$ cat src/rtl/fifo_param_pkg.sv
// Shared constants and helpers for fifo_param: default sizes, clog2 and
// the parameter legality predicate evaluated at elaboration.
package fifo_param_pkg;

   localparam int FIFO_WIDTH_DEF = 8;
   localparam int FIFO_DEPTH_DEF = 16;

   function automatic int clog2(input int value);
      int result;
      result = 0;
      while ((1 << result) < value) result++;
      return result;
   endfunction

   // Depth must be a power of two >= 4 and thresholds strictly ordered inside it.
   function automatic bit fifo_cfg_ok(input int width, input int depth,
                                      input int ae_level, input int af_level);
      return (width >= 1) && (depth >= 4) && ((depth & (depth - 1)) == 0) &&
             (ae_level >= 1) && (ae_level < af_level) && (af_level < depth);
   endfunction

endpackage

$ cat src/rtl/fifo_param_ram.sv
// Simple dual-port register array: synchronous write port and a registered
// read port whose output resets to zero (the storage itself is never reset).
module fifo_param_ram
   import fifo_param_pkg::*;
#(
   parameter int WIDTH = FIFO_WIDTH_DEF,
   parameter int DEPTH = FIFO_DEPTH_DEF,
   parameter int AW    = clog2(FIFO_DEPTH_DEF)
) (
   input  logic             clk,
   input  logic             rst_n,
   input  logic             we,
   input  logic [AW-1:0]    waddr,
   input  logic [WIDTH-1:0] wdata,
   input  logic             re,
   input  logic [AW-1:0]    raddr,
   output logic [WIDTH-1:0] rdata
);

   logic [WIDTH-1:0] mem [DEPTH];

   always_ff @(posedge clk) begin
      if (we) mem[waddr] <= wdata;
   end

   always_ff @(posedge clk or negedge rst_n) begin
      if (!rst_n)  rdata <= '0;
      else if (re) rdata <= mem[raddr];
   end

endmodule

$ cat src/rtl/fifo_param.sv
// Parametrised synchronous FIFO with occupancy count, registered flags and flush.
// Optional sticky OVF/UDF error outputs when FIFO_PARAM_ERR_EN is defined.
module fifo_param
   import fifo_param_pkg::*;
#(
   parameter int WIDTH    = FIFO_WIDTH_DEF,
   parameter int DEPTH    = FIFO_DEPTH_DEF,
   parameter int AE_LEVEL = 4,
   parameter int AF_LEVEL = 12,
   localparam int AW      = clog2(DEPTH)
) (
   input  logic             clk,
   input  logic             RESET_N,
   input  logic             CLR,
   input  logic [WIDTH-1:0] DATA_IN,
   input  logic             WE,
   input  logic             RE,
   output logic [WIDTH-1:0] DOUT,
   output logic             EF,
   output logic             PEF,
   output logic             FF,
   output logic             PFF,
   output logic [AW:0]      COUNT
`ifdef FIFO_PARAM_ERR_EN
   ,
   output logic             OVF,
   output logic             UDF
`endif
);

   if (!fifo_cfg_ok(WIDTH, DEPTH, AE_LEVEL, AF_LEVEL)) begin : g_cfg_err
      $error("fifo_param: illegal WIDTH/DEPTH/AE_LEVEL/AF_LEVEL combination");
   end

   localparam logic [AW:0] PTR_ONE = (AW+1)'(1);
   localparam logic [AW:0] DEPTH_C = (AW+1)'(DEPTH);
   localparam logic [AW:0] AE_C    = (AW+1)'(AE_LEVEL);
   localparam logic [AW:0] AF_C    = (AW+1)'(AF_LEVEL);

   logic [AW:0] wadd, radd;
   logic [AW:0] wadd_nxt, radd_nxt, cnt_nxt;
   logic        wr_ok, rd_ok;
   logic        ram_we, ram_re;

   always_comb begin
      wr_ok    = WE && !FF;
      rd_ok    = RE && !EF;
      ram_we   = 1'b0;
      ram_re   = 1'b0;
      wadd_nxt = wadd;
      radd_nxt = radd;
      if (CLR) begin
         wadd_nxt = '0;
         radd_nxt = '0;
      end else begin
         ram_we = wr_ok;
         ram_re = rd_ok;
         if (wr_ok) wadd_nxt = wadd + PTR_ONE;
         if (rd_ok) radd_nxt = radd + PTR_ONE;
      end
      cnt_nxt = wadd_nxt - radd_nxt;
   end

   // Flags are registered from the post-edge occupancy so they line up with COUNT.
   always_ff @(posedge clk or negedge RESET_N) begin
      if (!RESET_N) begin
         wadd <= '0;
         radd <= '0;
         EF   <= 1'b1;
         PEF  <= 1'b1;
         FF   <= 1'b0;
         PFF  <= 1'b0;
      end else begin
         wadd <= wadd_nxt;
         radd <= radd_nxt;
         EF   <= (cnt_nxt == '0);
         PEF  <= (cnt_nxt <= AE_C);
         FF   <= (cnt_nxt == DEPTH_C);
         PFF  <= (cnt_nxt >= AF_C);
      end
   end

   assign COUNT = wadd - radd;

`ifdef FIFO_PARAM_ERR_EN
   always_ff @(posedge clk or negedge RESET_N) begin
      if (!RESET_N) begin
         OVF <= 1'b0;
         UDF <= 1'b0;
      end else if (CLR) begin
         OVF <= 1'b0;
         UDF <= 1'b0;
      end else begin
         if (WE && FF) OVF <= 1'b1;
         if (RE && EF) UDF <= 1'b1;
      end
   end
`endif

   fifo_param_ram #(
      .WIDTH (WIDTH),
      .DEPTH (DEPTH),
      .AW    (AW)
   ) u_ram (
      .clk   (clk),
      .rst_n (RESET_N),
      .we    (ram_we),
      .waddr (wadd[AW-1:0]),
      .wdata (DATA_IN),
      .re    (ram_re),
      .raddr (radd[AW-1:0]),
      .rdata (DOUT)
   );

endmodule

$ cat config.mk
export PLATFORM = asap7
export DESIGN_NAME = fifo_param
export DESIGN_NICKNAME = d
export VERILOG_FILES = /design/src/rtl/fifo_param_pkg.sv /design/src/rtl/fifo_param_ram.sv /design/src/rtl/fifo_param.sv
export SDC_FILE = /design/constraint.sdc
export NUM_CORES = 1
export LEC_CHECK = 0
export ABC_CLOCK_PERIOD_IN_PS = 550
export BUFFER_PORTS_ARGS = -buffer_cell BUFx3_ASAP7_75t_R
export CAP_MARGIN = 20
export CORE_MARGIN = 1.5
export CORE_UTILIZATION = 64
export CORNER = WC
export CTS_BUF_LIST = BUFx8_ASAP7_75t_R
export DETAILED_ROUTE_END_ITERATION = 8
export GPL_TIMING_DRIVEN = 0
export PLACE_DENSITY = 0.9
export SYNTH_ARGS = -nofsm -noshare
export SYNTH_HDL_FRONTEND = slang
export SYNTH_HIERARCHICAL = 1
export SYNTH_MINIMUM_KEEP_SIZE = 0
export SYNTH_SLANG_ARGS = --single-unit
$ cat constraint.sdc
# times in ps, capacitances in fF
create_clock -name clk -period 550 [get_ports clk]
set_input_delay 27.5 -clock clk [delete_from_list [all_inputs] [get_ports clk]]
set_output_delay 27.5 -clock clk [all_outputs]
set_load 1 [all_outputs]
==> results of run 1 <==
-- cell families after synthesis --
logic type,after synthesis,synth area share [%]
AOI/OAI and AO/OA,226,21.6
other,2,0.0811
and+or+nand+nor,275,23.1
buffers and inverters,147,9.68
xor gates and xnor gates,15,2.28
adders and majority gates,6,0.946
DFF,150,42.3
-- final cells by class --
class	count	area share [%]
clock buffer	17	2.44
multi-input combinational	522	42.4
buffer	66	5.45
tap	94	2.25
clock inverter	15	2.51
tie	22	0.788
timing repair buffer	54	3.64
inverter	81	3.13
sequential	150	37.4
-- sequential cells by signal, indices dropped and copies added, names as in the netlist --
register,flops
u_ram/rdata,8
radd,5
wadd,5
FF,1
PEF,1
u_ram/mem,128
PFF,1
EF,1
-- worst max path at each step --
stage                       from                        end  depth (start not counted)
5_1_grt        wadd[0]$_DFF_PN0_                   COUNT[4]                          8
3_3_place_gp   wadd[0]$_DFF_PN0_               FF$_DFF_PN0_                          8
6_report       wadd[0]$_DFF_PN0_                   COUNT[4]                          8
3_5_place_dp   wadd[0]$_DFF_PN0_               FF$_DFF_PN0_                          8
2_1_floorplan  wadd[0]$_DFF_PN0_               FF$_DFF_PN0_                          8
4_1_cts             FF$_DFF_PN0_  u_ram/mem[9][5]$_DFFE_PP_                          7
-- critical path: stages (launching register included) --
cell         delay (ps)
DFFASRHQNx1         109
AND2x2               48
FAx1                 30
INVx1                30
FAx1                 38
INVx1                30
FAx1                 39
XNOR2x2              65
BUFx3                28
-- timing repair --
item / in CTS / in global routing
hold endpoints to repair: 73 / 3
hold buffers: 12 / 1
gates cloned: 0 / 0
setup buffers: 4 / 8
setup endpoints to repair: 5 / 21
pin swaps: 0 / 6
resized for setup: 1 / 3
-- metrics by stage --
step / instance area [sq um] / total power [mW] / utilization (%) / instances / hold slack [ps]
6_report: 122 / 0.777 / 74.2 / 1021 / -0.615
5_1_grt: 122 / 0.797 / 74.2 / 1021 / 0.930
4_1_cts: 121 / 0.774 / 73.8 / 1012 / 0.204
3_5_place_dp: 114 / 0.569 / 69.3 / 964 / 46.1
3_3_place_gp: 114 / 0.566 / 69.3 / 964 / 45.3
2_1_floorplan: 109 / 0.524 / - / 841 / -15.3
-- per-layer routing --
metal	share of wire, %	GRT usage, %	vias up
M5	2.1	2.51	0
M2	34	24.6	4076
M3	49	21.8	552
M4	14	4.34	58
M7	0	0	-
M6	0	0	0
M1	-	-	2857
-- report_power, final --
group          internal (mW)  switching (mW)
clock network         0.0972           0.112
logic                  0.126          0.0927
registers              0.319          0.0290
-- layout by cell type, fill, tap and decap left out, types with 3 or more instances in the layout --
master	count
NAND2x1	134
XNOR2x1	3
OAI21x1	3
CKINVDCx6p67	3
OR4x1	18
AND2x2	11
OR3x1	7
DFFHQNx1	128
NOR2x1	79
AO21x1	91
BUFx12f	4
OA21x2	69
XNOR2x2	4
BUFx6f	12
AND4x1	3
AND3x1	6
AO33x2	10
INVx3	3
NAND2x2	5
DFFASRHQNx1	22
TIEHIx1	22
INVx5	3
INVx1	70
OA211x2	48
XOR2x2	7
FAx1	3
BUFx8	17
BUFx2	59
BUFx3	43
INVx4	5
INVx2	7
==> results.txt, run 1 <==
Sorting the synthesized cells by how often they occur yields NAND2x1, DFFHQNx1, AO21x1. In this run, CTS created clock tree buffers numbering 17. Dividing total power by cell area gives a power density of 6370 nW/um^2.

The max-slew violation total from the final report is 0. For the post-placement setup slack, the log shows 2.42 ps. The path depth of the worst reg2reg path is 9, and the achievable frequency is 1850 MHz.

Input and output buffers added on the ports amount to 29. The global-route wire length before repair is 3570 um, and the post-detailed-route DRC marker count is 0. The tools report the distinct cell type count of the synthesized netlist as 44. Counting along the longest clock path gives a buffer depth of 2. The root buffer selected by CTS is BUFx8. Dividing the detail-routed wire length by the instance count gives 2.26 um. Using the TritonRoute via totals, the vias-per-cell ratio works out to 7.39. Setup violations remaining at the end of the flow were counted as 0. Summing the sequential cell areas from Yosys gives 42.3% of the chip area. The detailed router placed 7543 vias in this run.

For the arrival time at the worst endpoint, the log shows 514 ps. The final-layout worst hold slack was -0.615 ps; the max-slew headroom at the worst pin was 50.3%. The run finished, with violations left. For the number of nets with antenna violations after detailed routing, the log shows 0. For the number of levels in the clock H-tree, the log shows 4. Wire segments on M4 add up to 332 um in the final route.

The tools report the type of destination of the critical path as an output port. Share of layout cells above drive strength 1: 35.7%. The M3 wire length is 1140 um, and the fraction of registers with async set or reset after synthesis is 14.7%. For the pin with the worst max-slew slack, the measured transition is 159 ps. Antenna diode instance count: 0. The cell taking the most area after synthesis was DFFHQNx1. The worst-case register-to-register setup slack is 10 ps. In the finished design, the share of the clock period the worst path needs comes to 98.5%. The die is 16.0 um wide. The count of maximum capacitance violations is 0. The peak fanout along the critical path works out to 3. The final reports fail on negative hold slack. The M2 wire length came out at 787 um. The tools report the number of warnings printed during yosys synthesis as 33.

Number of inserted filler cells in the final layout: 737. After synthesis, the cell types taking the most area are DFFHQNx1, NAND2x1, DFFASRHQNx1, AO21x1, OA21x2. Setup repair after global routing could not meet its margin everywhere. The run gives 2310 um as the total wirelength of the detailed-routed design.

The number of hold-slack violations in the final timing report is 2, and the post-synthesis instance area is 108 sq um. TritonCTS sink count: 150. The final layout contains 930 nets.

The share of Yosys cell area claimed by the top area cell type was 34.6%. The source of the worst register-to-register timing path was wadd[0]$_DFF_PN0_. TritonCTS built the clock tree. The floorplan step set the die height to 16.0 um. The logs give 9.12 ps for the worst clock skew on the final layout and 51.7 sq um for the area of combinational cells with multiple inputs. In the synthesized netlist the dominant register cell turns out to be DFFHQNx1. The run gives 255 sq um as the die area. Summed over all layers, the global routing overflow is 0. For the number of global-route vias before repair, the log shows 6885. The core area is 164 sq um.

The endpoint of the most critical register-to-register path is FF$_DFF_PN0_. For the worst-skew pair, the clock arrives at the later sink with an insertion delay of 95 ps. Across the VDD grid, the largest voltage drop is 2.65 mV.

For this configuration, the core starts out at a cell density of 65.6%. The HPWL after detailed placement is 1600 um, and the standby leakage power is 1550 nW. The critical setup path kind was register to output port.

For the number of iterations in the first detailed-routing pass, the log shows 4. The worst setup path is launched from a register. The first routing iteration left 175 violations. Entering global routing, the biggest net connects 23 pins.

Registers take 45.7 sq um. The required time reported for the critical path endpoint came out at 523 ps. Number of instances in the synthesized netlist: 821. Pin placement for this block handled 30 I/O pins. The post-route worst setup slack came out at 8.50 ps.

The synthesized area per cell was 0.131 sq um. The path class of the tightest hold or removal check is primary input to asynchronous set/reset pin. Relative to the synthesized area, the layout overhead comes to 13.2%.

Synthesis inferred 150 register bits. Clock-pin slew was measured on the worst setup and hold paths at 28 ps. Summed over all failing endpoints, the final setup total negative slack is 0 ps.

Routability-driven placement finished with a final weighted congestion of 0.575. The most frequently used cell type in the post-synthesis netlist is NAND2x1. The time the worst path needs with I/O delays and setup came out at 542 ps. Row generation in the floorplan step produced 47 rows.

Global routing consumed, over all layers together, 10.9% of the routing resources.
Note: power is estimated with default switching activity, not from simulation.
==> run 2: changes to the inputs <==
--- a/config.mk
+++ b/config.mk
@@ -8,13 +8,15 @@
 export ABC_CLOCK_PERIOD_IN_PS = 550
 export BUFFER_PORTS_ARGS = -buffer_cell BUFx3_ASAP7_75t_R
 export CAP_MARGIN = 20
+export CELL_PAD_IN_SITES_DETAIL_PLACEMENT = 0
+export CELL_PAD_IN_SITES_GLOBAL_PLACEMENT = 1
 export CORE_MARGIN = 1.5
-export CORE_UTILIZATION = 64
+export CORE_UTILIZATION = 51
 export CORNER = WC
 export CTS_BUF_LIST = BUFx8_ASAP7_75t_R
 export DETAILED_ROUTE_END_ITERATION = 8
 export GPL_TIMING_DRIVEN = 0
-export PLACE_DENSITY = 0.9
+export PLACE_DENSITY = 0.89
 export SYNTH_ARGS = -nofsm -noshare
 export SYNTH_HDL_FRONTEND = slang
 export SYNTH_HIERARCHICAL = 1
==> run 2 against run 1 <==
Effect of this change:
- the run now ends clean
- combinational power is essentially flat
- first-iteration DRC count shrank 8.0%
- register-to-register slack is essentially flat
- die area grew 20%
- maximum frequency is essentially flat
- utilization shrank 15 points
- largest cell class unchanged
==> results.txt, run 2 (synthesized netlist as in run 1, its figures left out) <==
The final layout contains routed wiring with a total length of 2350 um. The run gives 0 as the post-detailed-route DRC marker count. Leaving out fill and tap cells, the most frequent cells in the layout are NAND2x1, DFFHQNx1, AO21x1. The source of the worst register-to-register timing path is wadd[0]$_DFF_PN0_. 30 I/O pins were placed.

Type of the most critical hold path: primary input to register. The worst setup path is launched from a register. The critical path contains buffers and inverters numbering 2 combined.

Setup repair after global routing left no endpoint under its margin. Timing analysis after detailed placement gives a worst setup slack of -0.652 ps. The later pin in the worst-skew pair is clocked with a latency of 93 ps. The total cell area at the placement stage came out at 114 sq um. The clock passes through at most 2 buffers. In this run switching power makes up 30.0% of total power. Once the floorplan was initialized, standard cells occupied 51.9% of the core.

In this run the most critical hold path is launched from CLR. The relative contribution of the clock network to total power came out at 27.0%. In this run the worst setup path begins at wadd[0]$_DFF_PN0_. The design draws 775 uW. The worst pin sits at a relative slew slack of 51.7%. The share of the clock period used by the worst path works out to 98.4%.

Once placement completed, the tool counted placed cells totaling 976. Max-cap violations in this run came to 0. For this design the total switching power over the nets is 233 uW.

Critical setup path kind: register to register. The HPWL after detailed placement is 1650 um. Combinational logic burns 28.1% of the power.

Entering global routing, the biggest net connects 23 pins. TritonCTS sink count: 150. For the pin with the worst max-slew slack, the measured transition is 154 ps.

The number of global-route vias before repair was 6611; the number of design-rule violations left by the first detailed-router iteration was 161. The cell that appears most often on the critical path is OA21x2. The global-route wire length before repair is 3510 um. Buffers placed on the I/O ports in this run total 29. The M3 wire length is 1120 um, and the worst clock skew on the final layout is 6.90 ps. Of all nets on the critical path, the largest fanout is 4.

Of the cells placed in the final design, the portion with a size suffix greater than 1 is 35.6%. Setup violations remaining at the end of the flow were counted as 0. Relative to the synthesized area, the layout overhead comes to 13.5%. The detailed router put a total of 938 um of wire on M2. The run gives 8.78 ps as the post-route worst setup slack.

Across all layers, the routed design uses 7402 vias. The detailed router used layers up to and including M5. For the number of nets with antenna violations after detailed routing, the log shows 0. The achievable frequency is 1850 MHz, and the floorplan die width is 17.5 um.

The tools report the number of hold-slack violations in the final timing report as 0. The via density per instance is 7.18, and the post-CTS clock slew at the launch and capture registers of the worst setup and hold paths is 28 ps. After the last flow step, the layout net total stands at 928. For the required time reported for the critical path endpoint, the log shows 613 ps.

Max-slew violation total from the final report: 0. For the arrival time at the worst endpoint, the log shows 604 ps. The critical path goes through BUFx3 > OR2x2 > OA21x2 > OR3x1 > XOR2x2 > OA21x2 > XNOR2x1 > OA211x2 > BUFx6f. Across the VDD grid, the largest voltage drop is 2.30 mV.

The initialized floorplan defines 53 standard-cell rows. The pre-antenna-repair detailed-routing pass consisted of 4 iterations. The final estimated routing congestion in global placement came out at 0.566. Antenna diode instance count: 0. The number of flip-flops in the largest register works out to 128. TritonCTS built the clock tree. Remaining global-route overflow: 0. The most flop-heavy register was u_ram/mem.

The core area was 208 sq um. Power spread over the standard cell area amounts to 6330 nW/um^2. Slowest stage cell on the critical path: DFFASRHQNx1. Cells fill 58.9% of the core in the end.

Once layout is complete, the cells apart from fillers number 1031. In this design, the stage delay of the slowest critical-path cell is 103 ps. For the internal power of the cells, the log shows 541 uW. Summing all non-filler instances in the final layout gives an area of 122 sq um. The die span in y is 17.5 um, and the number of CTS-inserted buffers is 17. The sequential power share is 44.9%. The tools report the die area as 308 sq um. Type of destination of the critical path: a register. The cell family contributing the most delay on the critical path is compound AO/OA/AOI/OAI gates. The largest registers in the layout are u_ram/mem (128), u_ram/rdata (8). The root buffer cell chosen for the clock tree is BUFx8.

After detailed routing, the average wire length per cell comes to 2.28 um. In the detailed route, the total length drawn on M4 is 242 um. In the global route stage, overall resource usage came out at 9.35%.

The time the worst path needs with I/O delays and setup was 541 ps. Most common cell after layout, fill and taps aside: NAND2x1. The H-tree was split into 4 levels.

The run finished with clean final reports. The analysis attributes to cell leakage a power of 1550 nW.
-- run 2: power groups by stage --
stage          registers (mW)  clock network, mW  logic (mW)
5_1_grt                 0.350              0.219       0.228
4_1_cts                 0.349              0.211       0.216
3_3_place_gp            0.358                  0       0.210
3_5_place_dp            0.358                  0       0.211
2_1_floorplan           0.355                  0       0.169
6_report                0.348              0.209       0.218
-- run 2: timing repair --
item                                    CTS  global route
endpoints found under the hold margin    76             1
setup buffers                             4             5
endpoints found under the setup margin    5            26
pin swaps                                 0             3
gates resized for setup                   1             3
hold buffers                             13             1
-- run 2: cell type report --
class                   instances  area [sq um]
fillers                      1068          85.5
multi-input cells             522          51.7
flip-flops and latches        150          45.7
plain buffers                  66          6.65
repair buffers                 52          4.24
inverters                      81          3.82
clock inverters                15          3.27
well taps                     106          3.09
clock buffers                  17          2.97
tie cells                      22         0.962
-- run 2: worst paths after layout --
path	end	slack (ps)	cells past startpoint
min in group asynchronous	u_ram/rdata[6]$_DFFE_PN0P_	22	4
setup / recovery	FF$_DFF_PN0_	9	9
hold reg to reg	u_ram/mem[12][5]$_DFFE_PP_	98	2
max in group asynchronous	PEF$_DFF_PN1_	442	4
hold / removal	wadd[1]$_DFF_PN0_	2	4
setup reg to reg	FF$_DFF_PN0_	9	9
-- run 2: through the flow --
| stage | hold slack (ps) | setup TNS, ps |
|---|---|---|
| final | 1.76 | 0 |
| after detailed placement | 45.6 | -0.652 |
| after global routing | 0.0300 | 0 |
| after CTS | 0.420 | 0 |
| after global placement | 45.0 | 0 |
| after floorplan | -15.3 | 0 |
-- run 2: tightest hold or removal path, stage by stage --
cell	delay, ps
BUFx2	19
BUFx3	30
OR3x2	31
INVx1	12
-- run 2: per-layer routing --
metal / vias to the layer above / GRT usage, %
M7: - / 0
M6: 0 / 0
M5: 0 / 2.19
M4: 46 / 3.07
M3: 392 / 18.2
M2: 4113 / 22.1
M1: 2851 / -
==> run 3: changes to the inputs <==
--- a/config.mk
+++ b/config.mk
@@ -16,6 +16,7 @@
 export CTS_BUF_LIST = BUFx8_ASAP7_75t_R
 export DETAILED_ROUTE_END_ITERATION = 8
 export GPL_TIMING_DRIVEN = 0
+export MAX_ROUTING_LAYER = M5
 export PLACE_DENSITY = 0.89
 export SYNTH_ARGS = -nofsm -noshare
 export SYNTH_HDL_FRONTEND = slang
==> run 3 against run 2 <==
Effect of this change:
- combinational power is essentially flat
- clock power is essentially flat
- total power is essentially flat
- critical endpoint unchanged
- largest power group unchanged
- highest routed layer unchanged
==> results.txt, run 3 (synthesized netlist as in run 1, its figures left out) <==
The run finished with clean final reports. The register with the most flip-flops in the layout has 128 of them. The tools report the arrival time at the worst endpoint as 602 ps. For this run, the share of the core covered by cells in the final layout is 58.9%. For the standby leakage power, the log shows 1550 nW. The tightest min-delay check is of the primary input to register type. After legalization and detailed placement, the total HPWL measured 1650 um. For the final database, setup skew stands at 6.98 ps. The tools report the vias after detailed routing as 7365.

VDD sags by at most 2.31 mV. After detailed routing, the number of remaining DRC violations is 0. The largest registers in the layout are u_ram/mem (128), u_ram/rdata (8). After filler insertion, the fill cell instance count of the layout stands at 1068.

The starting density of the core was 51.9%; the post-CTS clock slew at the launch and capture registers of the worst setup and hold paths was 28 ps. 0 antenna diodes ended up in the layout. The area added between synthesis and finish came out at 13.5%. In the routed layout, each cell is associated on average with a via count of 7.14. The number of buffer cells added on primary ports came out at 29. The path depth of the worst reg2reg path came out at 9. In this run the critical register-to-register path is launched from wadd[0]$_DFF_PN0_. Power spread over the standard cell area amounts to 6340 nW/um^2. Routed length per instance: 2.27 um.

Count of placed standard cells in the final layout, fillers left out: 1031. Before CTS, the worst setup slack after placement is -0.702 ps. The total global-route track usage was 12.2%.

STA classifies the critical path endpoint as a register. The logs give 53 for the number of rows created at floorplan and 4 for the number of levels in the clock H-tree. The logs give 150 for the TritonCTS sink count and 45.7 sq um for the flip-flop and latch area. The die is 17.5 um tall.

The run gives 1860 MHz as the achievable frequency. For the max-slew violation total from the final report, the log shows 0. The number of global-route vias before repair was 6570; the final estimated routing congestion in global placement was 0.619.

The die is 17.5 um wide. The most common cell after layout, fill and taps aside is NAND2x1. Data on the critical path is required at its endpoint by 613 ps. Setup repair after global routing left no endpoint under its margin.

For this run, the post-layout net count is 928. In the final layout, the multi-input gates occupy 51.7 sq um. Max-cap violations in this run came to 0. TritonCTS built the clock tree. The first routing iteration left 169 violations. For the total wirelength of the detailed-routed design, the log shows 2340 um.

Cells with a size suffix above 1 make up 35.6% of the layout. The design draws 776 uW. The most flop-heavy register is u_ram/mem.

Maximum number of pins on one net before global-route repair: 23. The critical setup path kind is register to register. The tools report the launching element type of the critical path as a register.

In this run the critical register-to-register path is captured at FF$_DFF_PN0_. The peak fanout along the critical path is 4. Setup slack on the worst reg-to-reg path comes out at 11 ps.

For the core area, the log shows 208 sq um. For the number of nets with antenna violations after detailed routing, the log shows 0. Dividing the final minimum period by the clock period gives 98.0%.

The tools report the final number of setup-violating endpoints as 0. The tools report the later-pin clock latency in the skew report as 93 ps. In this run the deepest clock path goes through 2 buffers. The number of hold-slack violations in the final timing report is 0. The startpoint identified for the worst hold timing path is CLR. The post-route worst setup slack was 11.2 ps; the slew of the pin with the lowest slew margin was 158 ps. The first detailed-routing pass ran for 4 iterations.

The floorplan step defined a die boundary enclosing 308 sq um. Root buffer selected by CTS: BUFx8. The number of I/O pins came out at 30. The number of CTS-inserted buffers came out at 17. The endpoint of the worst hold path is wadd[1]$_DFF_PN0_. Number of placed instances with taps included: 976. The time the worst path needs with I/O delays and setup is 539 ps, and the remaining global-route overflow is 0. The worst hold path was traced through 4 stages.

Global-route wire length before repair: 3510 um. Leaving out fill and tap cells, the most frequent cells in the layout are NAND2x1, DFFHQNx1, AO21x1. Measured against its own limit, the worst slew margin works out to 50.8%.
-- run 3: worst max-delay path by stage --
stage	start	slack, ps	depth (start not counted)	endpoint
finish	wadd[0]$_DFF_PN0_	11	9	FF$_DFF_PN0_
global route	wadd[0]$_DFF_PN0_	0.3	9	FF$_DFF_PN0_
CTS	wadd[0]$_DFF_PN0_	4	9	FF$_DFF_PN0_
detailed placement	wadd[0]$_DFF_PN0_	-0.7	8	FF$_DFF_PN0_
global placement	wadd[0]$_DFF_PN0_	0.9	8	FF$_DFF_PN0_
floorplan	wadd[0]$_DFF_PN0_	23	8	FF$_DFF_PN0_
-- run 3: per-layer routing --
layer	share of wire, %	GRT usage (%)	vias up	wire [um]
M1	-	-	2851	-
M2	40	22.2	4086	943
M3	48	18.3	388	1120
M4	10	3.06	40	237
M5	1.8	2.04	0	43
M6	0	-	0	0
M7	0	-	-	0
-- run 3: stage by stage --
stage / hold WS (ps) / setup TNS [ps] / cell area (sq um)
2_1_floorplan: -15.3 / 0 / 109
3_3_place_gp: 45.0 / 0 / 114
3_5_place_dp: 45.6 / -0.702 / 114
4_1_cts: 0.356 / 0 / 122
5_1_grt: 0.0395 / 0 / 122
6_report: 2.28 / 0 / 122
-- run 3: cell type report --
cell class              instances  area share, %
clock buffers                  17           2.43
well taps                     106           2.53
multi-input cells             522           42.3
flip-flops and latches        150           37.3
tie cells                      22          0.786
plain buffers                  66           5.43
inverters                      81           3.12
clock inverters                15           2.67
repair buffers                 52           3.47
-- run 3: power by group --
group | switching (mW) | internal, mW
logic | 0.0926 | 0.125
registers | 0.0284 | 0.319
clock network | 0.112 | 0.0969
-- run 3: worst max-delay path, cell delays in order, from the launching register on --
cell and delay (ps):
DFFASRHQNx1 103, BUFx3 45, OR2x2 42, OA21x2 39, OR3x1 57, XOR2x2 71, OA21x2 44, XNOR2x1 38
OA211x2 46, BUFx6f 23
-- run 3: repair_timing --
item	in CTS	in global routing
setup buffers	4	5
resized for setup	1	3
hold buffers	13	1
pin swaps	0	3
endpoints found under the setup margin	5	26
hold endpoints to repair	76	1
